==> src/rtl/pipe_idex_hs_reg.sv <==
// pipe_idex_hs_reg -- ID->EX pipeline register with a valid/ready handshake
// and a 2-entry skid buffer.
//
// The head ("main") entry drives the e* outputs. The skid entry catches a
// bundle accepted while EX is stalled. dready is decoded only from the state
// register, so there is no combinational path from eready to dready.
//
// Ports
//   clk, clrn          clock (rising edge), async active-high reset
//   flush              synchronous kill of all held entries
//   dvalid / dready    decode-side handshake (dready = state != FULL)
//   d*                 decoded bundle: control bits, aluc, a, b, imm, pc4, rn
//   evalid / eready    execute-side handshake (pop = evalid & eready)
//   e*                 head bundle; ewreg/em2reg/ewmem/ejal are gated by evalid
//
// Optional macro PIPE_IDEX_PERF_EN adds stall_cnt, bubble_cnt and flush_cnt.
// These are saturating counters, cleared only by clrn.
module pipe_idex_hs_reg #(
  parameter int DW   = 32,
  parameter int RW   = 5,
  parameter int CW   = 4,
  parameter int CNTW = 16
) (
  input  logic          clk,
  input  logic          clrn,
  input  logic          flush,
  input  logic          dvalid,
  output logic          dready,
  input  logic          dwreg,
  input  logic          dm2reg,
  input  logic          dwmem,
  input  logic          daluimm,
  input  logic          dshift,
  input  logic          djal,
  input  logic [CW-1:0] daluc,
  input  logic [DW-1:0] da,
  input  logic [DW-1:0] db,
  input  logic [DW-1:0] dimm,
  input  logic [DW-1:0] dpc4,
  input  logic [RW-1:0] drn,
  output logic          evalid,
  input  logic          eready,
`ifdef PIPE_IDEX_PERF_EN
  output logic [CNTW-1:0] stall_cnt,
  output logic [CNTW-1:0] bubble_cnt,
  output logic [CNTW-1:0] flush_cnt,
`endif
  output logic          ewreg,
  output logic          em2reg,
  output logic          ewmem,
  output logic          ealuimm,
  output logic          eshift,
  output logic          ejal,
  output logic [CW-1:0] ealuc,
  output logic [DW-1:0] ea,
  output logic [DW-1:0] eb,
  output logic [DW-1:0] eimm,
  output logic [DW-1:0] epc4,
  output logic [RW-1:0] ern
);

  localparam int BW = 6 + CW + 4*DW + RW;

  typedef enum logic [1:0] {EMPTY, BUSY, FULL} state_t;

  state_t          state, state_nx;
  logic [BW-1:0]   main_q, skid_q, dbus;
  logic            load_main, load_skid, main_from_skid;
  logic            acc, pop;
  logic            mwreg, mm2reg, mwmem, mjal;

  assign dbus   = {dwreg, dm2reg, dwmem, daluimm, dshift, djal,
                   daluc, da, db, dimm, dpc4, drn};
  assign dready = (state != FULL);
  assign evalid = (state != EMPTY);
  assign acc    = dvalid & dready;
  assign pop    = evalid & eready;

  // Next-state / entry-load control. flush overrides everything. Data
  // registers keep their old contents, and only validity is dropped.
  always_comb begin
    state_nx       = state;
    load_main      = 1'b0;
    load_skid      = 1'b0;
    main_from_skid = 1'b0;
    if (flush) begin
      state_nx = EMPTY;
    end else begin
      unique case (state)
        EMPTY: if (acc) begin
          state_nx  = BUSY;
          load_main = 1'b1;
        end
        BUSY: begin
          if (pop && acc)      load_main = 1'b1;
          else if (pop)        state_nx  = EMPTY;
          else if (acc) begin
            state_nx  = FULL;
            load_skid = 1'b1;
          end
        end
        FULL: if (pop) begin
          // Skid always holds the younger bundle, so it moves to the head.
          state_nx       = BUSY;
          load_main      = 1'b1;
          main_from_skid = 1'b1;
        end
        default: state_nx = EMPTY;
      endcase
    end
  end

  always_ff @(posedge clk or posedge clrn) begin
    if (clrn) begin
      state  <= EMPTY;
      main_q <= '0;
      skid_q <= '0;
    end else begin
      state <= state_nx;
      if (load_main) main_q <= main_from_skid ? skid_q : dbus;
      if (load_skid) skid_q <= dbus;
    end
  end

  assign {mwreg, mm2reg, mwmem, ealuimm, eshift, mjal,
          ealuc, ea, eb, eimm, epc4, ern} = main_q;

  // Bubbles must never write the register file or memory.
  assign ewreg  = mwreg  & evalid;
  assign em2reg = mm2reg & evalid;
  assign ewmem  = mwmem  & evalid;
  assign ejal   = mjal   & evalid;

`ifdef PIPE_IDEX_PERF_EN
  localparam logic [CNTW-1:0] CMAX = '1;

  always_ff @(posedge clk or posedge clrn) begin
    if (clrn) begin
      stall_cnt  <= '0;
      bubble_cnt <= '0;
      flush_cnt  <= '0;
    end else begin
      if (evalid && !eready && stall_cnt != CMAX) stall_cnt <= stall_cnt + 1'b1;
      if (!evalid && !flush && bubble_cnt != CMAX) bubble_cnt <= bubble_cnt + 1'b1;
      if (flush && flush_cnt != CMAX) flush_cnt <= flush_cnt + 1'b1;
    end
  end
`endif

endmodule
==> config.mk <==
export PLATFORM = ihp-sg13g2
export DESIGN_NAME = pipe_idex_hs_reg
export DESIGN_NICKNAME = d
export VERILOG_FILES = /design/src/rtl/pipe_idex_hs_reg.sv
export SDC_FILE = /design/constraint.sdc
export NUM_CORES = 1
export LEC_CHECK = 0
export ABC_AREA = 1
export BUFFER_PORTS_ARGS = -buffer_cell sg13g2_buf_4
export CORE_ASPECT_RATIO = 1.1
export CORE_UTILIZATION = 45
export DETAILED_ROUTE_END_ITERATION = 12
export GPL_TIMING_DRIVEN = 0
export PLACE_DENSITY = 0.74
export SYNTH_ARGS = -nofsm -noshare
export SYNTH_HDL_FRONTEND = slang
export SYNTH_SLANG_ARGS = --single-unit
==> constraint.sdc <==
create_clock -name clk -period 7.4 [get_ports clk]
set_input_delay 0.74 -clock clk [delete_from_list [all_inputs] [get_ports clk]]
set_output_delay 0.74 -clock clk [all_outputs]
set_load 0.01 [all_outputs]
==> results of run 1 <==
area by class of cell:
| class | count | share of cell area |
|---|---|---|
| Buffer | 268 | 0.07644 |
| Timing Repair Buffer | 469 | 0.1599 |
| Clock buffer | 49 | 0.05876 |
| Multi-Input combinational cell | 1175 | 0.2720 |
| Sequential cell | 288 | 0.4091 |
| Inverter | 150 | 0.02373 |
critical path: cells and delay by family:
family                 cells  cell delay (ns)
and+or+nand+nor            6             0.40
buffers and inverters      9             1.49
cells in the mapped netlist, drive strengths merged:
cell / n / area, µm²
nand2: 727 / 5323
nor3: 2 / 18.14
nand2b: 1 / 9.072
nor2: 6 / 47.17
dfrbpq: 288 / 14110
nor2b: 4 / 36.29
inv: 150 / 818.3
o21ai: 143 / 1297
nand3: 290 / 2631
buf: 268 / 2636
nand4: 1 / 10.89
a21oi: 1 / 9.072
worst max path at each step:
stage,end,cells after the start
after floorplan,main_q[0],1
after global placement,skid_q[44],2
after detailed placement,main_q[69],15
after CTS,main_q[69],15
after global routing,main_q[68],15
final,main_q[69],15
where the power goes:
group | total (W) | switching, W | internal, W
Clock | 0.00134 | 0.000466 | 0.000872
Combinational | 0.000951 | 0.000462 | 0.000489
Sequential | 0.00296 | 0.000166 | 0.00279
sequential cells by signal, indices dropped and copies added (netlist names):
register  count
state         2
skid_q      143
main_q      143
cell families (layout without fill, tap and decap cells):
family / Yosys count / count (layout)
and+or+nand+nor: 1031 / 1031
buffers and inverters: 418 / 936
DFF: 288 / 288
AOI/OAI and AO/OA: 144 / 144
routing by layer:
metal	vias to the layer above	wire length (µm)	GRT usage
Metal1	7065	-	-
Metal2	6277	32620	0.2631
Metal3	410	28980	0.1706
Metal4	2	3636	0.007400
Metal5	-	7	0
per-stage QoR:
stage	worst slack [ns]	TNS, ns	util	hold WS [ns]	total power [W]
2_1_floorplan	1.593	0	-	0.2670	0.003460
3_3_place_gp	-0.2969	-69.29	0.5287	0.2775	0.003914
3_5_place_dp	4.601	0	0.5506	0.2808	0.003924
4_1_cts	4.940	0	0.5850	0.2895	0.005265
5_1_grt	4.813	0	0.5850	0.2985	0.005447
6_report	4.943	0	0.5850	0.2880	0.005250
placed cells by master (no fill, tap or decap):
cell type	n
nand2_1	714
buf_1	352
buf_4	320
nand3_1	290
dfrbpq_1	288
inv_1	149
o21ai_1	143
buf_2	40
buf_16	40
buf_8	34
nand2_2	13
nor2_1	5
nor2b_1	4
nor3_1	2
inv_2	1
nand2b_1	1
nor2_2	1
a21oi_1	1
nand4_1	1
==> flow_metrics.env, run 1 <==
export IMPL_status="finished clean"
export IMPL_peakVddDrop_v=0.003552
export IMPL_muxShareOfSynthArea=0
export IMPL_p_leak_nw=1777
export IMPL_stdcell_area_um2=34490
export IMPL_path_max_fanout=8
export IMPL_r2r_end="main_q[69]"
export IMPL_multiInputGateArea_um2=9382
export IMPL_hp_start="main_q[16]"
export IMPL_regArea_um2=14110
export IMPL_yosys_area_share_simple=0.2997
export IMPL_cts_buffers=45
export IMPL_fmax_mhz=406.9
export IMPL_regToRegStartpoint="state[0]"
export IMPL_placed_area_um2=32460
export IMPL_firstDrtPassIters=5
export IMPL_syn_area_um2=26950
export IMPL_overflow=0
export IMPL_min_to="main_q[16]"
export IMPL_maxSlewViolCount=0
export IMPL_io_buffers=291
export IMPL_antenna_found_initial=0
export IMPL_fin_crit_sh=0.3321
export IMPL_start_kind="input port"
export IMPL_crit_required_ns=7.58
export IMPL_htreeDepth=3
export IMPL_area_growth_pct=27.99
export IMPL_taps=0
export IMPL_tightest_slew_ns=0.5090
export IMPL_synth_comb_area_leader="simple AND/OR/NAND/NOR gates"
export IMPL_gp_congestion=0.5630
export IMPL_clock_skew_ns=0.01286
export IMPL_cp_common_cell="buf_8"
export IMPL_endpoint_kind="flip-flop"
export IMPL_crit_chain="buf_4, nand2_1, inv_1, nand2_1, nand3_1, buf_8, buf_1, nand2_2, buf_8, buf_8, buf_1, buf_8, buf_1, nand2_2, nand2_1"
export IMPL_drive_above_1_share=0.1872
export IMPL_synthXorXnorAreaFrac=0
export IMPL_period_minus_slack_ns=2.457
export IMPL_fp_dieH_um=291.6
export IMPL_synth_ff_latch_count=288
export IMPL_routed_wl_um=65240
export IMPL_cts_buffer_depth=3
export IMPL_crit_arrival_ns=2.64
export IMPL_dp_cells=2350
export IMPL_drv_cap=0
export IMPL_drv_fanout=0
export IMPL_postCtsSetupBuffers=0
export IMPL_drc=0
export IMPL_cts_tree="done"
export IMPL_synthCells=1881
export IMPL_synth_nets=2029
export IMPL_cts_root_buf="buf_8"
export IMPL_clk_latency_ns=0.31
export IMPL_p_per_area_nw_per_um2=152.2
export IMPL_clk_pin_slew_worst_paths_ns=0.03
export IMPL_criticalPathCategory="input port to flip-flop"
export IMPL_n_antenna_cell=0
export IMPL_grt_pass1_vias=13877
export IMPL_crit_start="eready"
export IMPL_avgSynthCellArea_um2=14.33
export IMPL_fin_nets=2545
export IMPL_initial_core_util=0.4570
export IMPL_dieArea_um2=78250
export IMPL_cts_hold_buf=0
export IMPL_worst_r2r_cell_count=14
export IMPL_crit_slowest_cell="buf_1"
export IMPL_ios=293
export IMPL_fillers=3200
export IMPL_setup_violations_final=0
export IMPL_track_usage=0.1077
export IMPL_max_stage_delay_ns=0.40
export IMPL_grt_pass1_wl_um=98180
export IMPL_vias=13754
export IMPL_stdcell_count=2399
export IMPL_post_cts_resize_count=0
export IMPL_drtIter0Drc=866
export IMPL_dp_hpwl_um=52360
export IMPL_rows=67
export IMPL_rrSetupSlack_ns=5.18
export IMPL_via_per_inst=5.733
export IMPL_yosysWarnings=1
export IMPL_min_path_type="flip-flop to flip-flop"
export IMPL_hold_path_depth=2
export IMPL_synth_compound_area_share=0.04848
export IMPL_antenna_left=0
export IMPL_max_slew_margin=0.7970
export IMPL_core_area_um2=58960
export IMPL_hold_viol=0
export IMPL_yosysSeqAreaShare=0.5236
export IMPL_die_x_um=268.3
export IMPL_synth_distinct_cells=18
export IMPL_grt_max_degree=9
export IMPL_post_drt_wl_per_cell_um=27.19
export IMPL_rsz0062_at_grt="no"
export IMPL_numClockSinks=288
Power figures use the tool's default switching activity.
==> run 2, diff against run 1 <==
- ABC_AREA: 1 -> 0
- PLACE_DENSITY: 0.74 -> 0.75
- clock period: 7.4 -> 2.35 ns (I/O delays scaled with it)
==> flow_metrics.env, run 2 <==
export IMPL_status="finished clean"
export IMPL_routed_wl_um=47060
export IMPL_critical_path_top_delay_family="buffers and inverters"
export IMPL_dp_cells=1316
export IMPL_grt_pass1_vias=9140
export IMPL_cts_tree="done"
export IMPL_hold_viol=0
export IMPL_endpoint_kind="flip-flop"
export IMPL_crit_arrival_ns=2.35
export IMPL_overflow=0
export IMPL_regArea_um2=14110
export IMPL_drc=0
export IMPL_io_buffers=292
export IMPL_drive_above_1_share=0.2886
export IMPL_numClockSinks=288
export IMPL_clk_pin_slew_worst_paths_ns=0.03
export IMPL_fin_nets=1511
export IMPL_p_per_area_nw_per_um2=477.5
export IMPL_die_x_um=256.4
export IMPL_layout_common_cells="mux2_1 (429), buf_4 (301), dfrbpq_1 (288), buf_1 (233), buf_16 (48)"
export IMPL_crit_slowest_cell="buf_1"
export IMPL_synth_area_leaders="dfrbpq_1 (58%), mux2_1 (32%), buf_1 (4.1%)"
export IMPL_p_leak_nw=1699
export IMPL_htreeDepth=3
export IMPL_final_common_cell="mux2_1"
export IMPL_netlist_top_cell_by_area="dfrbpq_1"
export IMPL_stdcell_count=1365
export IMPL_avgSynthCellArea_um2=26.14
export IMPL_ios=293
export IMPL_postCtsSetupBuffers=0
export IMPL_cts_buffers=45
export IMPL_peakVddDrop_v=0.004249
export IMPL_clock_skew_ns=0.01059
export IMPL_setup_violations_final=0
export IMPL_max_slew_margin=0.7215
export IMPL_criticalPathCategory="flip-flop to flip-flop"
export IMPL_fin_util=0.5846
export IMPL_taps=0
export IMPL_min_path_type="input port to flip-flop"
export IMPL_grt_pass1_wl_um=69850
export IMPL_clk_latency_ns=0.30
export IMPL_max_stage_delay_ns=0.52
export IMPL_crit_required_ns=2.53
export IMPL_drv_cap=0
export IMPL_area_growth_pct=28.72
export IMPL_synthFlopType="dfrbpq_1"
export IMPL_tightest_slew_ns=0.6982
export IMPL_vias=7986
export IMPL_dieArea_um2=71410
export IMPL_start_kind="flip-flop"
export IMPL_firstDrtPassIters=4
export IMPL_largestRegisters="main_q (143), skid_q (143), state (2)"
export IMPL_fp_dieH_um=278.5
export IMPL_yosysWarnings=1
export IMPL_cts_buffer_depth=3
export IMPL_drtIter0Drc=213
export IMPL_cts_hold_buf=0
export IMPL_synth_commonest_cells="mux2_1 (429), dfrbpq_1 (288), buf_1 (137)"
export IMPL_grt_max_degree=9
export IMPL_track_usage=0.08554
export IMPL_rrSetupSlack_ns=0.18
export IMPL_maxSlewViolCount=0
export IMPL_dp_hpwl_um=37280
export IMPL_n_antenna_cell=0
export IMPL_rows=64
export IMPL_antenna_found_initial=0
export IMPL_synth_nets=1076
export IMPL_multiInputGateArea_um2=7994
export IMPL_syn_area_um2=24260
export IMPL_post_cts_resize_count=0
export IMPL_synth_most_common_cell="mux2_1"
export IMPL_fillers=2524
export IMPL_synthCells=928
export IMPL_tns_ns=0
export IMPL_rsz0062_at_grt="no"
export IMPL_crit_chain="buf_8, nand2b_2, nor3_2, buf_8, buf_16, buf_1, buf_16, buf_1, mux2_1, mux2_1"
export IMPL_post_drt_wl_per_cell_um=34.48
export IMPL_yosys_area_top_type_share=0.5816
export IMPL_antenna_left=0
export IMPL_core_area_um2=53420
export IMPL_drv_fanout=0
export IMPL_cts_root_buf="buf_8"
export IMPL_yosysSeqAreaShare=0.5816
export IMPL_via_per_inst=5.851
export IMPL_path_buf_inv=6
export IMPL_fmax_mhz=460.5
export IMPL_path_max_fanout=8
export IMPL_fin_crit_sh=0.9241
export IMPL_initial_core_util=0.4542
export IMPL_synth_ff_latch_count=288
export IMPL_period_minus_slack_ns=2.172
export IMPL_synth_distinct_cells=20
export IMPL_gp_congestion=0.5498
==> run 2: path summary, 6_finish.rpt <==
path / to / cells after the start / start
setup / recovery: main_q[24] / 10 / state[0]
hold reg to reg: main_q[126] / 1 / main_q[126]
hold / removal: state[0] / 2 / flush
setup reg to reg: main_q[24] / 10 / state[0]
max in group asynchronous: main_q[119] / 7 / clrn
min in group asynchronous: state[1] / 3 / clrn
==> run 2: logic make-up after synthesis <==
| logic type | after synthesis | synth area share |
|---|---|---|
| flip-flops | 288 | 0.5816 |
| multiplexers | 429 | 0.3208 |
| AND/OR/NAND/NOR | 17 | 0.006581 |
| buffers and inverters | 189 | 0.08892 |
| AO/OA/AOI/OAI | 5 | 0.002093 |
==> run 2: layout make-up <==
type | instances | area share
buffer | 186 | 0.06856
multi-input combinational | 451 | 0.2560
inverter | 3 | 0.0006972
timing repair buffer | 388 | 0.1580
clock buffer | 49 | 0.06490
sequential | 288 | 0.4518
==> run 2: power by group <==
part / switching (W) / internal (W)
clock: 0.00143 / 0.00274
combinational: 0.000748 / 0.00145
sequential: 0.000378 / 0.00815
==> run 2: per-layer routing <==
metal   track usage  routed length [µm]  vias up
Metal5            0                   0        -
Metal4            0                 203        0
Metal3       0.1419               21590       37
Metal2       0.2062               25260     3709
Metal1            -                   -     4240
==> run 2: per-stage QoR <==
stage / hold WS [ns] / worst slack (ns) / total power [W] / area, µm²
after CTS: 0.05789 / 0.1210 / 0.01499 / 31230
after floorplan: 0.2877 / 0.6487 / 0.009691 / 24270
after detailed placement: 0.3078 / 0.1275 / 0.01080 / 29200
final: 0.08186 / 0.1784 / 0.01491 / 31230
after global routing: 0.04660 / 0.0006066 / 0.01539 / 31230
after global placement: 0.3062 / -0.03311 / 0.01072 / 28500
==> run 3, diff against run 2 <==
- BUFFER_PORTS_ARGS: -buffer_cell sg13g2_buf_4 -> -buffer_cell sg13g2_buf_2
- CTS_BUF_LIST: default -> sg13g2_buf_4 sg13g2_buf_8
==> flow_metrics.env, run 3 (synthesis gave the netlist of run 2 again) <==
export IMPL_dp_hpwl_um=36540
export IMPL_drive_above_1_share=0.2892
export IMPL_ios=293
export IMPL_n_antenna_cell=0
export IMPL_crit_chain="nor2b_2, a21o_1, a22oi_1, buf_4, buf_8, buf_1, buf_8, buf_1, mux2_1"
export IMPL_cts_tree="done"
export IMPL_hold_viol=0
export IMPL_fillers=2706
export IMPL_initial_core_util=0.4542
export IMPL_path_max_fanout=8
export IMPL_dp_cells=1317
export IMPL_stdcell_count=1366
export IMPL_tightest_slew_ns=0.4803
export IMPL_cts_buffers=45
export IMPL_crit_required_ns=2.52
export IMPL_grt_pass1_vias=9133
export IMPL_antenna_found_initial=0
export IMPL_clock_skew_ns=0.01376
export IMPL_setup_violations_final=0
export IMPL_drv_fanout=0
export IMPL_min_path_type="input port to flip-flop"
export IMPL_firstDrtPassIters=4
export IMPL_taps=0
export IMPL_dieArea_um2=71410
export IMPL_track_usage=0.08390
export IMPL_fp_dieH_um=278.5
export IMPL_post_drt_wl_per_cell_um=33.98
export IMPL_grt_max_degree=9
export IMPL_wl_metal2_um=24730
export IMPL_fmax_mhz=514.2
export IMPL_area_growth_pct=18.61
export IMPL_core_area_um2=53420
export IMPL_clk_pin_slew_worst_paths_ns=0.04
export IMPL_via_per_inst=5.867
export IMPL_final_common_cell="mux2_1"
export IMPL_grt_pass1_wl_um=68620
export IMPL_vias=8015
export IMPL_metal3_length_um=21470
export IMPL_overflow=0
export IMPL_cts_buffer_depth=3
export IMPL_drtIter0Drc=261
export IMPL_dr_max_layer_used="Metal4"
export IMPL_crit_arrival_ns=2.11
export IMPL_setup_ws_ns=0.4051
export IMPL_drc=0
export IMPL_max_stage_delay_ns=0.38
export IMPL_clk_latency_ns=0.29
export IMPL_drv_cap=0
export IMPL_status="finished clean"
export IMPL_period_minus_slack_ns=1.945
export IMPL_die_x_um=256.4
export IMPL_fin_crit_sh=0.8276
export IMPL_rsz0062_at_grt="no"
export IMPL_place_ws_ns=0.08272
export IMPL_rows=64
export IMPL_tns_ns=0
export IMPL_endpoint_kind="flip-flop"
export IMPL_start_kind="flip-flop"
export IMPL_routed_wl_um=46420
export IMPL_max_slew_margin=0.8084
export IMPL_maxSlewViolCount=0
export IMPL_cts_root_buf="buf_8"
export IMPL_antenna_left=0
export IMPL_htreeDepth=3
export IMPL_p_per_area_nw_per_um2=459.1
export IMPL_criticalPathCategory="flip-flop to flip-flop"
export IMPL_io_buffers=292
export IMPL_peakVddDrop_v=0.005208
export IMPL_p_leak_nw=1785
export IMPL_numClockSinks=288
export IMPL_gp_congestion=0.5497
export IMPL_fin_nets=1512
export IMPL_wl_metal4_um=209
export IMPL_crit_slowest_cell="buf_1"
export IMPL_largestRegisters="main_q (143), skid_q (143), state (2)"
export IMPL_layout_common_cells="mux2_1 (429), buf_2 (300), dfrbpq_1 (288), buf_1 (233), buf_8 (74)"
==> run 3: cell types whose count changed in the layout (fill, tap and decap cells not counted), sizes merged <==
cell,before,now
buf,623,624
==> run 3: layer usage <==
layer | global-route usage | up-vias
Metal2 | 0.2008 | 3738
Metal1 | - | 4249
Metal4 | 0 | 0
Metal5 | 0 | -
Metal3 | 0.1403 | 28
==> run 3: final cells by class <==
| class | count | area [µm²] | share of cell area |
|---|---|---|---|
| Timing Repair Buffer | 389 | 3355 | 0.1166 |
| Multi-Input combinational cell | 451 | 7994 | 0.2778 |
| Inverter | 3 | 21.77 | 0.0007566 |
| Buffer | 186 | 2141 | 0.07440 |
| Sequential cell | 288 | 14110 | 0.4903 |
| Clock buffer | 49 | 1156 | 0.04016 |
==> run 3: metrics by stage <==
| stage | total power [W] | hold slack (ns) | area, µm² | util |
|---|---|---|---|---|
| after floorplan | 0.009691 | 0.2877 | 24270 | - |
| after global routing | 0.01369 | 0.05907 | 28780 | 0.5387 |
| after CTS | 0.01328 | 0.06466 | 28770 | 0.5387 |
| after detailed placement | 0.01051 | 0.3081 | 27620 | 0.5171 |
| after global placement | 0.01043 | 0.3063 | 26910 | 0.5039 |
| final | 0.01321 | 0.09324 | 28780 | 0.5387 |
==> run 3: final timing paths <==
| kind | from | to | slack [ns] | cells after the start |
|---|---|---|---|---|
| worst max-delay path | state[1] | main_q[12] | 0.41 | 9 |
| worst min-delay path | flush | state[0] | 0.09 | 2 |
| worst max register to register | state[1] | main_q[12] | 0.41 | 9 |
| worst min register to register | main_q[59] | main_q[59] | 0.31 | 1 |
| max in group asynchronous | clrn | skid_q[83] | 0.75 | 8 |
| min in group asynchronous | clrn | main_q[74] | 0.66 | 4 |
==> run 3: worst max-delay path: cells and delay by family, from the launching register on <==
family	cells	cell delay [ns]
compound gates	2	0.23
buf+inv	5	1.06
flops	1	0.24
mux	1	0.22
simple gates	1	0.06
==> run 3: timing repair <==
| action | CTS | global route |
|---|---|---|
| gates resized for setup | 0 | 1 |
| setup buffers | 0 | 0 |
| setup endpoints to repair | 0 | 1 |
| hold buffers | 0 | 0 |
==> run 3: where the power goes <==
part	total, W	internal (W)	switching [W]
clock	0.00278	0.00154	0.00124
combinational	0.00191	0.00119	0.000720
sequential	0.00852	0.00814	0.000377
